`config.mk`:
```
export PLATFORM = asap7
export DESIGN_NAME = if_id_fetch_stage_flat
export DESIGN_NICKNAME = d
export VERILOG_FILES = /design/src/rtl/if_id_fetch_stage_if.sv /design/src/rtl/if_id_fetch_stage.sv /design/src/flat_wrapper.sv
export SDC_FILE = /design/constraint.sdc
export NUM_CORES = 1
export LEC_CHECK = 0
export BUFFER_PORTS_ARGS = -buffer_cell BUFx4_ASAP7_75t_R
export CAP_MARGIN = 30
export CELL_PAD_IN_SITES_DETAIL_PLACEMENT = 2
export CELL_PAD_IN_SITES_GLOBAL_PLACEMENT = 2
export CORE_MARGIN = 3
export CORE_UTILIZATION = 34
export CORNER = WC
export CTS_CLUSTER_DIAMETER = 30
export DETAILED_ROUTE_END_ITERATION = 16
export PLACE_DENSITY = 0.93
export SLEW_MARGIN = 20
export SYNTH_ARGS = -nofsm -noshare
export SYNTH_HDL_FRONTEND = slang
export SYNTH_SLANG_ARGS = --single-unit
```
`constraint.sdc`:
```
# times in ps, capacitances in fF
create_clock -name clk -period 560 [get_ports clk]
set_clock_uncertainty 15 [all_clocks]
set_input_delay 84 -clock clk [delete_from_list [all_inputs] [get_ports clk]]
set_output_delay 84 -clock clk [all_outputs]
set_load 0.5 [all_outputs]
```
`src/rtl/if_id_fetch_stage_if.sv`:
```
// Instruction memory bus between the fetch stage and instruction memory.
// master: drives imem_addr, receives imem_data (async read).
interface if_id_fetch_stage_if;
  logic [7:0] imem_addr;
  logic [7:0] imem_data;

  modport master (
    output imem_addr,
    input  imem_data
  );

  modport slave (
    input  imem_addr,
    output imem_data
  );
endinterface

```
`src/rtl/if_id_fetch_stage.sv`:
```
// IF stage + IF/ID register: owns PC, reset/interrupt vector loads,
// trailing immediate capture; optional FETCH_PERF_CNT_EN fetch counter.
// Ports: clk, rst (sync, high); imem (master bus); control-unit
// enables; EX redirect; id_* IF/ID outputs; perf_fetch_cnt (optional).
module if_id_fetch_stage #(
  parameter logic [7:0] RESET_VEC_ADDR = 8'h00,
  parameter logic [7:0] INT_VEC_ADDR   = 8'h01,
  parameter logic [3:0] TWO_BYTE_OP    = 4'hC
) (
  input  logic       clk,
  input  logic       rst,
  if_id_fetch_stage_if.master imem,
  input  logic       pc_write_en,
  input  logic       if_id_write_en,
  input  logic       inject_bubble,
  input  logic       inject_int,
  input  logic       branch_taken,
  input  logic [7:0] branch_target,
  output logic [3:0] id_opcode,
  output logic [1:0] id_ra,
  output logic [1:0] id_rb,
  output logic [7:0] id_imm,
  output logic       id_imm_valid,
  output logic [7:0] id_pc_plus1,
  output logic       id_valid,
  output logic       id_int
`ifdef FETCH_PERF_CNT_EN
  ,
  output logic [15:0] perf_fetch_cnt
`endif
);

  typedef enum logic [1:0] {
    S_RST_VEC,
    S_RUN,
    S_IMM,
    S_INT_VEC
  } state_t;

  state_t     r_state;
  state_t     w_state_n;
  logic [7:0] r_pc;
  logic [7:0] w_pc_n;
  logic [7:0] r_instr;
  logic [7:0] w_instr_n;
  logic [7:0] r_imm;
  logic [7:0] w_imm_n;
  logic       r_imm_valid;
  logic       w_imm_valid_n;
  logic [7:0] r_pc1;
  logic [7:0] w_pc1_n;
  logic       r_valid;
  logic       w_valid_n;
  logic       r_int;
  logic       w_int_n;
  logic       r_pend;
  logic       w_pend_n;
  logic       w_fetch;
  logic       w_clr;
  logic [7:0] w_addr;

  assign imem.imem_addr = w_addr;

  always_comb begin
    w_state_n     = r_state;
    w_pc_n        = r_pc;
    w_instr_n     = r_instr;
    w_imm_n       = r_imm;
    w_imm_valid_n = r_imm_valid;
    w_pc1_n       = r_pc1;
    w_valid_n     = r_valid;
    w_int_n       = r_int;
    w_pend_n      = r_pend;
    w_fetch       = 1'b0;
    w_clr         = 1'b0;
    w_addr        = r_pc;

    unique case (r_state)
      S_RST_VEC: begin
        w_addr    = RESET_VEC_ADDR;
        w_pc_n    = imem.imem_data;
        w_state_n = S_RUN;
        w_clr     = 1'b1;
        w_pend_n  = r_pend | inject_int;
      end
      S_RUN: begin
        if (branch_taken) begin
          w_pc_n   = branch_target;
          w_clr    = 1'b1;
          // a request racing the redirect is held, not lost
          w_pend_n = r_pend | inject_int;
        end else if (inject_int || r_pend) begin
          // phantom: return address is the un-issued instruction
          w_instr_n     = 8'h00;
          w_imm_n       = 8'h00;
          w_imm_valid_n = 1'b0;
          w_pc1_n       = r_pc;
          w_valid_n     = 1'b1;
          w_int_n       = 1'b1;
          w_pend_n      = 1'b0;
          w_state_n     = S_INT_VEC;
        end else begin
          if (pc_write_en) begin
            w_pc_n = r_pc + 8'd1;
          end
          if (inject_bubble) begin
            w_clr = 1'b1;
          end else if (if_id_write_en) begin
            w_instr_n     = imem.imem_data;
            w_imm_n       = 8'h00;
            w_imm_valid_n = 1'b0;
            w_pc1_n       = r_pc + 8'd1;
            w_valid_n     = 1'b1;
            w_int_n       = 1'b0;
            w_fetch       = 1'b1;
            if (imem.imem_data[7:4] == TWO_BYTE_OP
                && pc_write_en) begin
              w_state_n = S_IMM;
            end
          end
        end
      end
      S_IMM: begin
        w_pend_n = r_pend | inject_int;
        if (branch_taken) begin
          w_pc_n    = branch_target;
          w_clr     = 1'b1;
          w_state_n = S_RUN;
        end else begin
          w_imm_n       = imem.imem_data;
          w_imm_valid_n = 1'b1;
          w_pc_n        = r_pc + 8'd1;
          w_pc1_n       = r_pc + 8'd1;
          w_state_n     = S_RUN;
        end
      end
      S_INT_VEC: begin
        w_addr    = INT_VEC_ADDR;
        w_pc_n    = imem.imem_data;
        w_clr     = 1'b1;
        w_state_n = S_RUN;
        w_pend_n  = r_pend | inject_int;
      end
      default: begin
        w_state_n = S_RUN;
      end
    endcase

    if (w_clr) begin
      w_instr_n     = 8'h00;
      w_imm_n       = 8'h00;
      w_imm_valid_n = 1'b0;
      w_pc1_n       = 8'h00;
      w_valid_n     = 1'b0;
      w_int_n       = 1'b0;
    end
  end

  always_ff @(posedge clk) begin
    if (rst) begin
      r_state     <= S_RST_VEC;
      r_pc        <= 8'h00;
      r_pend      <= 1'b0;
      r_instr     <= 8'h00;
      r_imm       <= 8'h00;
      r_imm_valid <= 1'b0;
      r_pc1       <= 8'h00;
      r_valid     <= 1'b0;
      r_int       <= 1'b0;
    end else begin
      r_state     <= w_state_n;
      r_pc        <= w_pc_n;
      r_pend      <= w_pend_n;
      r_instr     <= w_instr_n;
      r_imm       <= w_imm_n;
      r_imm_valid <= w_imm_valid_n;
      r_pc1       <= w_pc1_n;
      r_valid     <= w_valid_n;
      r_int       <= w_int_n;
    end
  end

  assign id_opcode    = r_instr[7:4];
  assign id_ra        = r_instr[3:2];
  assign id_rb        = r_instr[1:0];
  assign id_imm       = r_imm;
  assign id_imm_valid = r_imm_valid;
  assign id_pc_plus1  = r_pc1;
  assign id_valid     = r_valid;
  assign id_int       = r_int;

`ifdef FETCH_PERF_CNT_EN
  logic [15:0] r_perf;

  always_ff @(posedge clk) begin
    if (rst) begin
      r_perf <= 16'h0000;
    end else if (w_fetch && r_perf != 16'hFFFF) begin
      r_perf <= r_perf + 16'd1;
    end
  end

  assign perf_fetch_cnt = r_perf;
`else
  logic w_fetch_unused;
  assign w_fetch_unused = w_fetch;
`endif

endmodule

```
`src/flat_wrapper.sv`:
```
// flat-port wrapper written by rule: the top's interface ports become plain ports
module if_id_fetch_stage_flat 
#(
  parameter logic [7:0] RESET_VEC_ADDR = 8'h00,
  parameter logic [7:0] INT_VEC_ADDR   = 8'h01,
  parameter logic [3:0] TWO_BYTE_OP    = 4'hC
)
  (clk, rst, pc_write_en, if_id_write_en, inject_bubble, inject_int, branch_taken, branch_target, id_opcode, id_ra, id_rb, id_imm, id_imm_valid, id_pc_plus1, id_valid, id_int, imem_imem_addr, imem_imem_data);
  if_id_fetch_stage_if imem_i ();
  input  logic clk;
  input  logic rst;
  input  logic pc_write_en;
  input  logic if_id_write_en;
  input  logic inject_bubble;
  input  logic inject_int;
  input  logic branch_taken;
  input  logic [7:0] branch_target;
  output logic [3:0] id_opcode;
  output logic [1:0] id_ra;
  output logic [1:0] id_rb;
  output logic [7:0] id_imm;
  output logic id_imm_valid;
  output logic [7:0] id_pc_plus1;
  output logic id_valid;
  output logic id_int;
  output wire logic [$bits(imem_i.imem_addr)-1:0] imem_imem_addr;
  input wire logic [$bits(imem_i.imem_data)-1:0] imem_imem_data;
  assign imem_imem_addr = imem_i.imem_addr;
  assign imem_i.imem_data = imem_imem_data;
  if_id_fetch_stage #(.RESET_VEC_ADDR(RESET_VEC_ADDR), .INT_VEC_ADDR(INT_VEC_ADDR), .TWO_BYTE_OP(TWO_BYTE_OP)) u_core (.clk(clk), .rst(rst), .imem(imem_i), .pc_write_en(pc_write_en), .if_id_write_en(if_id_write_en), .inject_bubble(inject_bubble), .inject_int(inject_int), .branch_taken(branch_taken), .branch_target(branch_target), .id_opcode(id_opcode), .id_ra(id_ra), .id_rb(id_rb), .id_imm(id_imm), .id_imm_valid(id_imm_valid), .id_pc_plus1(id_pc_plus1), .id_valid(id_valid), .id_int(id_int));
endmodule
```
==> results of run 1 <==
cells by family after synthesis:
kind of cell,Yosys count
flip-flops,38
buffers and inverters,79
AO/OA/AOI/OAI,65
XOR/XNOR,10
adder cells (fa/ha/maj),1
AND/OR/NAND/NOR,78
final cells by class:
cell class | instances | share of cell area [%]
Clock buffer | 6 | 1.265
Clock inverter | 2 | 0.3834
Inverter | 43 | 4.985
Multi-Input combinational cell | 154 | 42.60
Sequential cell | 38 | 29.14
Tap cell | 70 | 5.368
Timing Repair Buffer | 62 | 16.26
through the flow:
step                      power (mW)  setup WS [ps]  area (µm²)  hold WS [ps]  instances
after floorplan              0.09451          84.38       32.11         60.98        271
after global placement        0.1017          91.40       37.40         63.39        367
after detailed placement      0.1022          88.51       37.40         67.13        367
after CTS                     0.1333          55.40       38.02         7.920        375
after global routing          0.1375          31.97       38.02         4.527        375
final                         0.1326          56.29       38.02         10.93        375
registers in the layout (all words and copies together) (netlist names):
signal and count:
u_core.id_imm 8, u_core.r_instr 8, u_core.r_state 2, u_core.id_pc_plus1 8, u_core.r_pc 8, u_core.id_valid 1, u_core.r_pend 1, u_core.id_imm_valid 1
u_core.id_int 1
per-layer routing:
metal  routed length, µm  track usage, %
M2                   313           8.021
M7                     0               0
M3                   445           9.297
M4                    84           2.147
M5                    66           2.117
M6                     0               0
Yosys cell counts:
master	n	area (µm²)
AND2x2	9	0.7873
BUFx3	3	0.2624
NOR2x1	14	1.225
NAND2x1	17	1.487
OR2x2	3	0.2624
OA21x2	5	0.5103
XOR2x2	4	0.6415
BUFx6f	3	0.4374
OR4x1	1	0.1021
AOI22x1	2	0.2916
BUFx2	29	2.114
INVx1	42	1.837
OA211x2	23	2.683
AO21x1	5	0.4374
AO221x1	4	0.5832
BUFx4f	1	0.1166
OAI21x1	6	0.6998
AOI21x1	8	0.9331
XNOR2x2	6	0.9623
OR4x2	1	0.1166
DFFHQNx1	38	11.08
MAJx2	1	0.1312
AND4x1	4	0.4082
AND3x1	16	1.400
OR3x1	13	1.137
AO32x1	12	1.400
INVx2	1	0.05832
power groups by stage:
stage	logic, mW	registers, mW	clock network [mW]
floorplan	0.0247	0.0698	0
global placement	0.0307	0.0710	0
detailed placement	0.0311	0.0711	0
CTS	0.0312	0.0684	0.0337
global route	0.0328	0.0687	0.0359
finish	0.0310	0.0684	0.0332
final timing paths:
| kind | cells past startpoint | start | to |
|---|---|---|---|
| max | 3 | u_core.r_state[0] | imem_imem_addr[1] |
| min | 2 | rst | u_core.r_pc[6] |
| max reg2reg | 5 | u_core.r_state[1] | u_core.r_instr[3] |
| min reg2reg | 1 | u_core.id_valid | u_core.id_valid |
critical path, delay by kind of cell, from the launching register on:
kind / cells / cell delay (ps)
flip-flops: 1 / 131
XOR/XNOR: 1 / 106
buffers and inverters: 1 / 47
AND/OR/NAND/NOR: 1 / 35
==> metrics.md, run 1 <==
| Metric | Value |
|---|---|
| Nets | 327 |
| Full die area | 247.0 µm² |
| Multi-input combinational cell area | 16.20 µm² |
| First-pass GRT wire length | 1397 µm |
| Antenna violation net count after detailed routing | 0 |
| RSZ-0062 raised after global routing | no |
| Post-synthesis simple-gate area fraction | 21.57% |
| Gr usage total | 4.440% |
| Clock root cell | BUFx2 |
| Fin crit period | 503.7 ps |
| XOR/XNOR share of the synthesized area | 4.995% |
| Hold Crit Class | input port to register |
| Clock sink count | 38 |
| Mapped Nets | 294 |
| Leak | 520.4 nW |
| Num CTS Buffers | 5 |
| Setup TNS | 0 ps |
| Slew headroom | 35.23% |
| CP Cell Sequence | XNOR2x2 > NOR2x1 > BUFx4 |
| Gpl congestion | 0.5398 |
| Total detailed-routing wirelength | 909 µm |
| Ys Warns | 1 |
| Bufs on Longest Clock Path | 2 |
| Flop pwr share | 51.6% |
| Status | finished, final reports clean |
| Compound-Gate Fraction of Synth Area | 23.48% |
| Most frequent cells in the layout | BUFx4 (57), INVx1 (42), DFFHQNx1 (38) |
| Worst skew pair latency | 80 ps |
| Std-Cell Rows | 35 |
| Ports | 58 |
| PortBufs | 57 |
| Final core utilization | 41.63% |
| DR vias | 2,532 |
| Fillers | 577 |
| DRC violations left | 0 |
| Clk pwr share | 25.0% |
| Number of global-route vias before repair | 2,542 |
| Hold Buf Count CTS | 0 |
| Die Y | 15.72 µm |
| Post-synthesis sequential area ratio | 34.51% |
| Fin. Hold Viols | 0 |
| R2r setup slk | 84 ps |
| Initial core utilization | 35.15% |
| Slew at the pin closest to its max-slew limit | 207.3 ps |
| Post-synthesis cell type count | 27 |
| Yosys reg bits | 38 |
| Syn_area_per_cell | 0.1185 µm² |
| Slew Viols, Final | 0 |
| Worst VDD drop | 1.224 mV |
| Router iterations before antenna repair | 4 |
| Combinational power share | 23.4% |
| Setup violators final | 0 |
| Largest family of logic cells by synthesized area | compound AO/OA/AOI/OAI gates |
| CTS tree | built |
| Chip width | 15.72 µm |
| Power Dens Cells | 3487 nW/µm² |
| Sequential Area | 11.08 µm² |
| Worst Path Required | 461 ps |
| Post-CTS Setup Repair Bufs | 0 |
| Psw | 0.03927 mW |
| Highest Clock Rate | 1985 MHz |
| Area growth syn-to-layout | 18.44% |
| Avg WL per Cell | 2.424 µm |
| Critical path class | register to output pin |
| Synth Instances | 271 |
| Switching Fraction | 29.62% |
| Final Cycle Share | 89.95% |
| Worst setup SP type | register |
| # H-tree levels | 2 |
| Vias/cell | 6.752 |
| DR iter-0 viols | 51 |
| Reg clk slew, reported paths | 59 ps |
| Adder-cell area share of the yosys netlist | 0.4087% |
| Largest fanout on the critical path | 17 |
| Int Power | 0.09280 mW |
| Most common cell after layout, fill and taps aside | BUFx4 |
| Cts repair resizes | 0 |
| Critical Path End Type | output pin |
| DP HPWL | 727.7 µm |
| Mapped cell area | 32.11 µm² |
| Core area | 91.34 µm² |
| Max stage delay on crit path | 131 ps |
| Critical path's slowest cell | DFFHQNx1 |
| Congestion Overflow GR | 0 |
| Largest net degree at the start of global routing | 21 |
| Share of layout cells above drive strength 1 | 40.33% |
| MaxCap Viol Count | 0 |
| Arr. time, crit path | 405 ps |
| Antenna cells | 0 |
Power figures use the tool's default switching activity.
==> inputs of run 2 (changes only) <==
Settings changed: CORE_UTILIZATION 34 to 30, PLACE_DENSITY 0.93 to 0.88.
Clock period 560 ps to 450 ps, I/O delays scaled along.
==> metrics.md, run 2 (synthesized netlist as in run 1, its figures left out) <==
| Metric | Value |
|---|---|
| Slew headroom | 50.83% (was 35.23%) |
| Antenna cells | 0 (unchanged) |
| Nets | 350 (was 327) |
| Fillers | 649 (was 577) |
| Share of layout cells above drive strength 1 | 45.12% (was 40.33%) |
| Clock root cell | BUFx2 (unchanged) |
| Full die area | 267.1 µm² (was 247.0 µm²) |
| Area growth syn-to-layout | 25.30% (was 18.44%) |
| Psw | 0.04815 mW (was 0.03927 mW) |
| Worst VDD drop | 1.064 mV (was 1.224 mV) |
| Fin. Hold Viols | 0 (unchanged) |
| Worst skew pair latency | 80 ps (about the same) |
| Flop pwr share | 48.3% (was 51.6%) |
| Most frequent cells in the layout | BUFx4 (56), INVx1 (42), DFFHQNx1 (37) (was BUFx4 (57), INVx1 (42), DFFHQNx1 (38)) |
| Worst Reg2Reg Path Length in Cells | 6 (was 5) |
| Largest fanout on the critical path | 8 (was 17) |
| Worst setup SP type | register (unchanged) |
| Status | finished, final reports clean (unchanged) |
| Setup violators final | 0 (unchanged) |
| Largest net degree at the start of global routing | 17 (was 21) |
| Bufs on Longest Clock Path | 2 (unchanged) |
| Combinational power share | 24.9% (was 23.4%) |
| Std-Cell Rows | 37 (was 35) |
| Worst Path Required | 495 ps (was 461 ps) |
| Avg WL per Cell | 2.423 µm (was 2.424 µm) |
| Slew at the pin closest to its max-slew limit | 157.4 ps (was 207.3 ps) |
| Hold slack | 20.71 ps (was 10.93 ps) |
| Max stage delay on crit path | 127 ps (was 131 ps) |
| DR iter-0 viols | 29 (was 51) |
| Critical path depth | 6 (was 3) |
| CP top delay family | simple AND/OR/NAND/NOR gates (was flip-flops) |
| DP HPWL | 754.5 µm (was 727.7 µm) |
| CTS tree | built (unchanged) |
| Arr. time, crit path | 487 ps (was 405 ps) |
| DRC violations left | 0 (unchanged) |
| PortBufs | 57 (unchanged) |
| First-pass GRT wire length | 1400 µm (was 1397 µm) |
| Vias/cell | 6.480 (was 6.752) |
| Antenna violation net count after detailed routing | 0 (unchanged) |
| Clock sink count | 38 (unchanged) |
| CP Cell Sequence | BUFx3 > NOR2x1 > AND3x1 > BUFx3 > AO32x1 > AND3x1 (was XNOR2x2 > NOR2x1 > BUFx4) |
| Congestion Overflow GR | 0 (unchanged) |
| Final Cycle Share | 98.21% |
| Gr usage total | 4.185% (was 4.440%) |
| Gpl congestion | 0.5535 (was 0.5398) |
| MaxCap Viol Count | 0 (unchanged) |
| DR vias | 2,605 (was 2,532) |
| Most common cell after layout, fill and taps aside | BUFx4 (unchanged) |
| # H-tree levels | 2 (unchanged) |
| Die Y | 16.34 µm (was 15.72 µm) |
| Hold Crit Class | input port to register (unchanged) |
| Fin crit period | 441.9 ps |
| Power Dens Cells | 4323 nW/µm² (was 3487 nW/µm²) |
| Highest Clock Rate | 2263 MHz |
| Design Power | 0.1739 mW (was 0.1326 mW) |
| Reg clk slew, reported paths | 55 ps (was 59 ps) |
| Clk pwr share | 26.7% (was 25.0%) |
| Ports | 58 (unchanged) |
| Min-Delay Path Depth | 3 (was 2) |
| Critical Path End Type | register (was output pin) |
| Core area | 103.0 µm² (was 91.34 µm²) |
| Setup TNS | 0 ps (unchanged) |
| Chip width | 16.34 µm (was 15.72 µm) |
| Leak | 557.5 nW (was 520.4 nW) |
| Crit path buffers/inverters | 2 (was 1) |
| Total detailed-routing wirelength | 974 µm (was 909 µm) |
| Int Power | 0.1252 mW (was 0.09280 mW) |
| Router iterations before antenna repair | 4 (unchanged) |
| Critical path's slowest cell | DFFHQNx2 (was DFFHQNx1) |
| Number of global-route vias before repair | 2,559 (was 2,542) |
| Slew Viols, Final | 0 (unchanged) |
| Critical path class | register to register (was register to output pin) |
| Initial core utilization | 31.16% (was 35.15%) |
| Num CTS Buffers | 5 (unchanged) |
| Switching Fraction | 27.69% (was 29.62%) |
run 2: power by group through the flow:
stage | combinational [mW] | clock [mW] | sequential, mW
floorplan | 0.0306 | 0 | 0.0869
detailed placement | 0.0413 | 0 | 0.0875
finish | 0.0433 | 0.0465 | 0.0841
CTS | 0.0423 | 0.0472 | 0.0842
global route | 0.0454 | 0.0495 | 0.0844
global placement | 0.0408 | 0 | 0.0874
run 2: final timing paths:
| check | start | slack, ps | to |
|---|---|---|---|
| worst max register to register | u_core.r_state[0] | 8 | u_core.id_imm[3] |
| worst max-delay path | u_core.r_state[0] | 8 | u_core.id_imm[3] |
| worst min-delay path | rst | 21 | u_core.r_pc[6] |
| worst min register to register | u_core.id_valid | 64 | u_core.id_valid |
run 2: what timing repair did:
| item | CTS | global route |
|---|---|---|
| setup buffers | 3 | 6 |
| endpoints found under the hold margin | 2 | 0 |
| pin swaps | 0 | 1 |
| gates resized for setup | 2 | 3 |
| setup endpoints to repair | 8 | 7 |
| gates cloned | 1 | 0 |
| hold buffers | 1 | 0 |
run 2: per-stage QoR:
stage          util (%)  std cells  area [µm²]  setup WS, ps
6_report          39.04        402       40.23         8.071
5_1_grt           39.04        402       40.23        -4.259
4_1_cts           38.56        396       39.73        -2.901
3_5_place_dp      37.34        383       38.48         12.35
3_3_place_gp      37.34        383       38.48         18.56
2_1_floorplan         -        271       32.12        -18.26
run 2: routing by layer:
metal  up-vias  global-route usage [%]  wire [µm]
M1        1009                       -          -
M2        1403                   8.083        364
M4          42                   2.373        106
M6           0                       0          0
M7           -                       0          0
M5           0                   1.413         46
M3         151                   8.483        457
run 2: worst min-delay path: stages:
cell     delay (ps)
BUFx2            19
BUFx4            40
AOI21x1          15
run 2: area by class of cell:
cell class / count / area (µm²) / area share, %
Multi-Input combinational cell: 155 / 16.40 / 40.78
Sequential cell: 38 / 11.10 / 27.58
Timing Repair Buffer: 84 / 7.917 / 19.68
Tap cell: 74 / 2.158 / 5.364
Inverter: 43 / 1.895 / 4.712
Clock buffer: 8 / 0.7582 / 1.885
==> inputs of run 3 (changes only) <==
Settings changed: CORE_UTILIZATION 30 to 31, CTS_BUF_LIST from default to BUFx4_ASAP7_75t_R BUFx8_ASAP7_75t_R, PLACE_DENSITY 0.88 to 0.9, SKIP_LAST_GASP from default to 1.
==> metrics.md, run 3 (synthesized netlist as in run 1, its figures left out) <==
| Metric | Value |
|---|---|
| Leak | 541.1 nW (was 557.5 nW) |
| Std-Cell Rows | 36 (was 37) |
| Initial core utilization | 32.54% (was 31.16%) |
| Gpl congestion | 0.5489 (was 0.5535) |
| Worst skew pair latency | 80 ps (about the same) |
| First-pass GRT wire length | 1395 µm (was 1400 µm) |
| Bufs on Longest Clock Path | 2 (unchanged) |
| Gr usage total | 4.246% (was 4.185%) |
| Clock root cell | BUFx4 (was BUFx2) |
| Dpl ws | 6.757 ps (was 12.35 ps) |
| Routed wl M4 | 94 µm (was 106 µm) |
| Share of layout cells above drive strength 1 | 43.22% (was 45.12%) |
| Die Y | 16.18 µm (was 16.34 µm) |
| Design Power | 0.1724 mW (was 0.1739 mW) |
| Most frequent cells in the layout | BUFx4 (62), INVx1 (42), DFFHQNx1 (37) (was BUFx4 (56), INVx1 (42), DFFHQNx1 (37)) |
| Total detailed-routing wirelength | 940 µm (was 974 µm) |
| # H-tree levels | 2 (unchanged) |
| Worst Path Required | 368 ps (was 495 ps) |
| MaxCap Viol Count | 0 (unchanged) |
| Vias/cell | 6.524 (was 6.480) |
| Fin. Hold Viols | 0 (unchanged) |
| Core area | 98.68 µm² (was 103.0 µm²) |
| Power Dens Cells | 4398 nW/µm² (was 4323 nW/µm²) |
| Most common cell after layout, fill and taps aside | BUFx4 (unchanged) |
| Fillers | 610 (was 649) |
| Post-route setup slack | 10.57 ps (was 8.071 ps) |
| Slew headroom | 52.37% (was 50.83%) |
| Highest Clock Rate | 2276 MHz (was 2263 MHz) |
| Reg clk slew, reported paths | 33 ps (was 55 ps) |
| DR vias | 2,538 (was 2,605) |
| Full die area | 261.7 µm² (was 267.1 µm²) |
| PortBufs | 57 (unchanged) |
| Largest fanout on the critical path | 9 (was 8) |
| Slew at the pin closest to its max-slew limit | 152.4 ps (was 157.4 ps) |
| Arr. time, crit path | 357 ps (was 487 ps) |
| Final Cycle Share | 97.65% (was 98.21%) |
| Setup TNS | 0 ps (unchanged) |
| Worst setup SP type | register (unchanged) |
| Nets | 341 (was 350) |
| Hold Crit Class | input port to register (unchanged) |
| Largest net degree at the start of global routing | 17 (unchanged) |
| Antenna violation net count after detailed routing | 0 (unchanged) |
| Congestion Overflow GR | 0 (unchanged) |
| DP HPWL | 760.9 µm (was 754.5 µm) |
| Slew Viols, Final | 0 (unchanged) |
| Ports | 58 (unchanged) |
| Final core utilization | 39.73% (was 39.04%) |
| Clock sink count | 38 (unchanged) |
| Fin crit period | 439.4 ps (was 441.9 ps) |
| Worst VDD drop | 1.193 mV (was 1.064 mV) |
| Avg WL per Cell | 2.416 µm (was 2.423 µm) |
| Critical path class | register to output pin (was register to register) |
| Chip width | 16.18 µm (was 16.34 µm) |
| Area growth syn-to-layout | 22.12% (was 25.30%) |
| Status | finished, final reports clean (unchanged) |
| Hold slack | 22.85 ps (was 20.71 ps) |
| Number of global-route vias before repair | 2,554 (was 2,559) |
| Antenna cells | 0 (unchanged) |
| DRC violations left | 0 (unchanged) |
| M3 routed WL | 444 µm (was 457 µm) |
| DR iter-0 viols | 79 (was 29) |
| Wl on M2 | 336 µm (was 364 µm) |
| CTS tree | built (unchanged) |
| RSZ-0062 raised after global routing | yes |
| Setup violators final | 0 (unchanged) |
| Critical Path End Type | output pin (was register) |
| Num CTS Buffers | 5 (unchanged) |
| Router iterations before antenna repair | 4 (unchanged) |
==> run 3: cell count changes in the layout (fill, tap and decap cells not counted), sizes merged <==
cell,delta
BUF,-10
XNOR2,-1
==> run 3: worst max-delay path, stage by stage, from the launching register on <==
cell	delay [ps]
DFFHQNx2	125
XNOR2x2	80
NOR2x1	25
BUFx4	43
==> run 3: cell type report <==
class                      instances  area [µm²]  area share (%)
multi-input combinational        154       16.21           41.35
sequential                        38       11.10           28.30
timing repair buffer              76       7.217           18.41
tap                               72       2.100           5.355
inverter                          43       1.895           4.835
clock buffer                       6      0.6853           1.748
==> run 3: report_power, final <==
part	internal [mW]	switching, mW
logic	0.0216	0.0195
registers	0.0820	0.00253
clock network	0.0216	0.0247
total	0.125	0.0468
==> run 3: final timing paths <==
path / startpoint / end / slack (ps) / cells past startpoint
setup / recovery: u_core.r_state[0] / imem_imem_addr[4] / 11 / 3
hold / removal: rst / u_core.r_pc[6] / 23 / 3
setup reg to reg: u_core.r_state[1] / u_core.r_pc[3] / 26 / 6
hold reg to reg: u_core.id_valid / u_core.id_valid / 63 / 1
==> run 3: metal layers <==
| metal | track usage [%] | vias up | part of all wire (%) |
|---|---|---|---|
| M1 | - | 989 | - |
| M2 | 8.010 | 1372 | 36 |
| M3 | 8.355 | 139 | 47 |
| M4 | 2.312 | 38 | 10 |
| M5 | 2.107 | 0 | 6.9 |
| M6 | 0 | 0 | 0 |
| M7 | 0 | - | 0 |
==> run 3: per-stage QoR <==
stage,instance area [µm²],cells
floorplan,32.12,271
global placement,38.20,379
detailed placement,38.20,379
CTS,39.03,387
global route,39.21,389
finish,39.21,389
==> run 3: timing repair <==
item,in CTS,in global routing
setup buffers,2,1
setup endpoints to repair,6,16
resized for setup,0,2
endpoints found under the hold margin,0,1
hold buffers,0,1
pin swaps,0,0
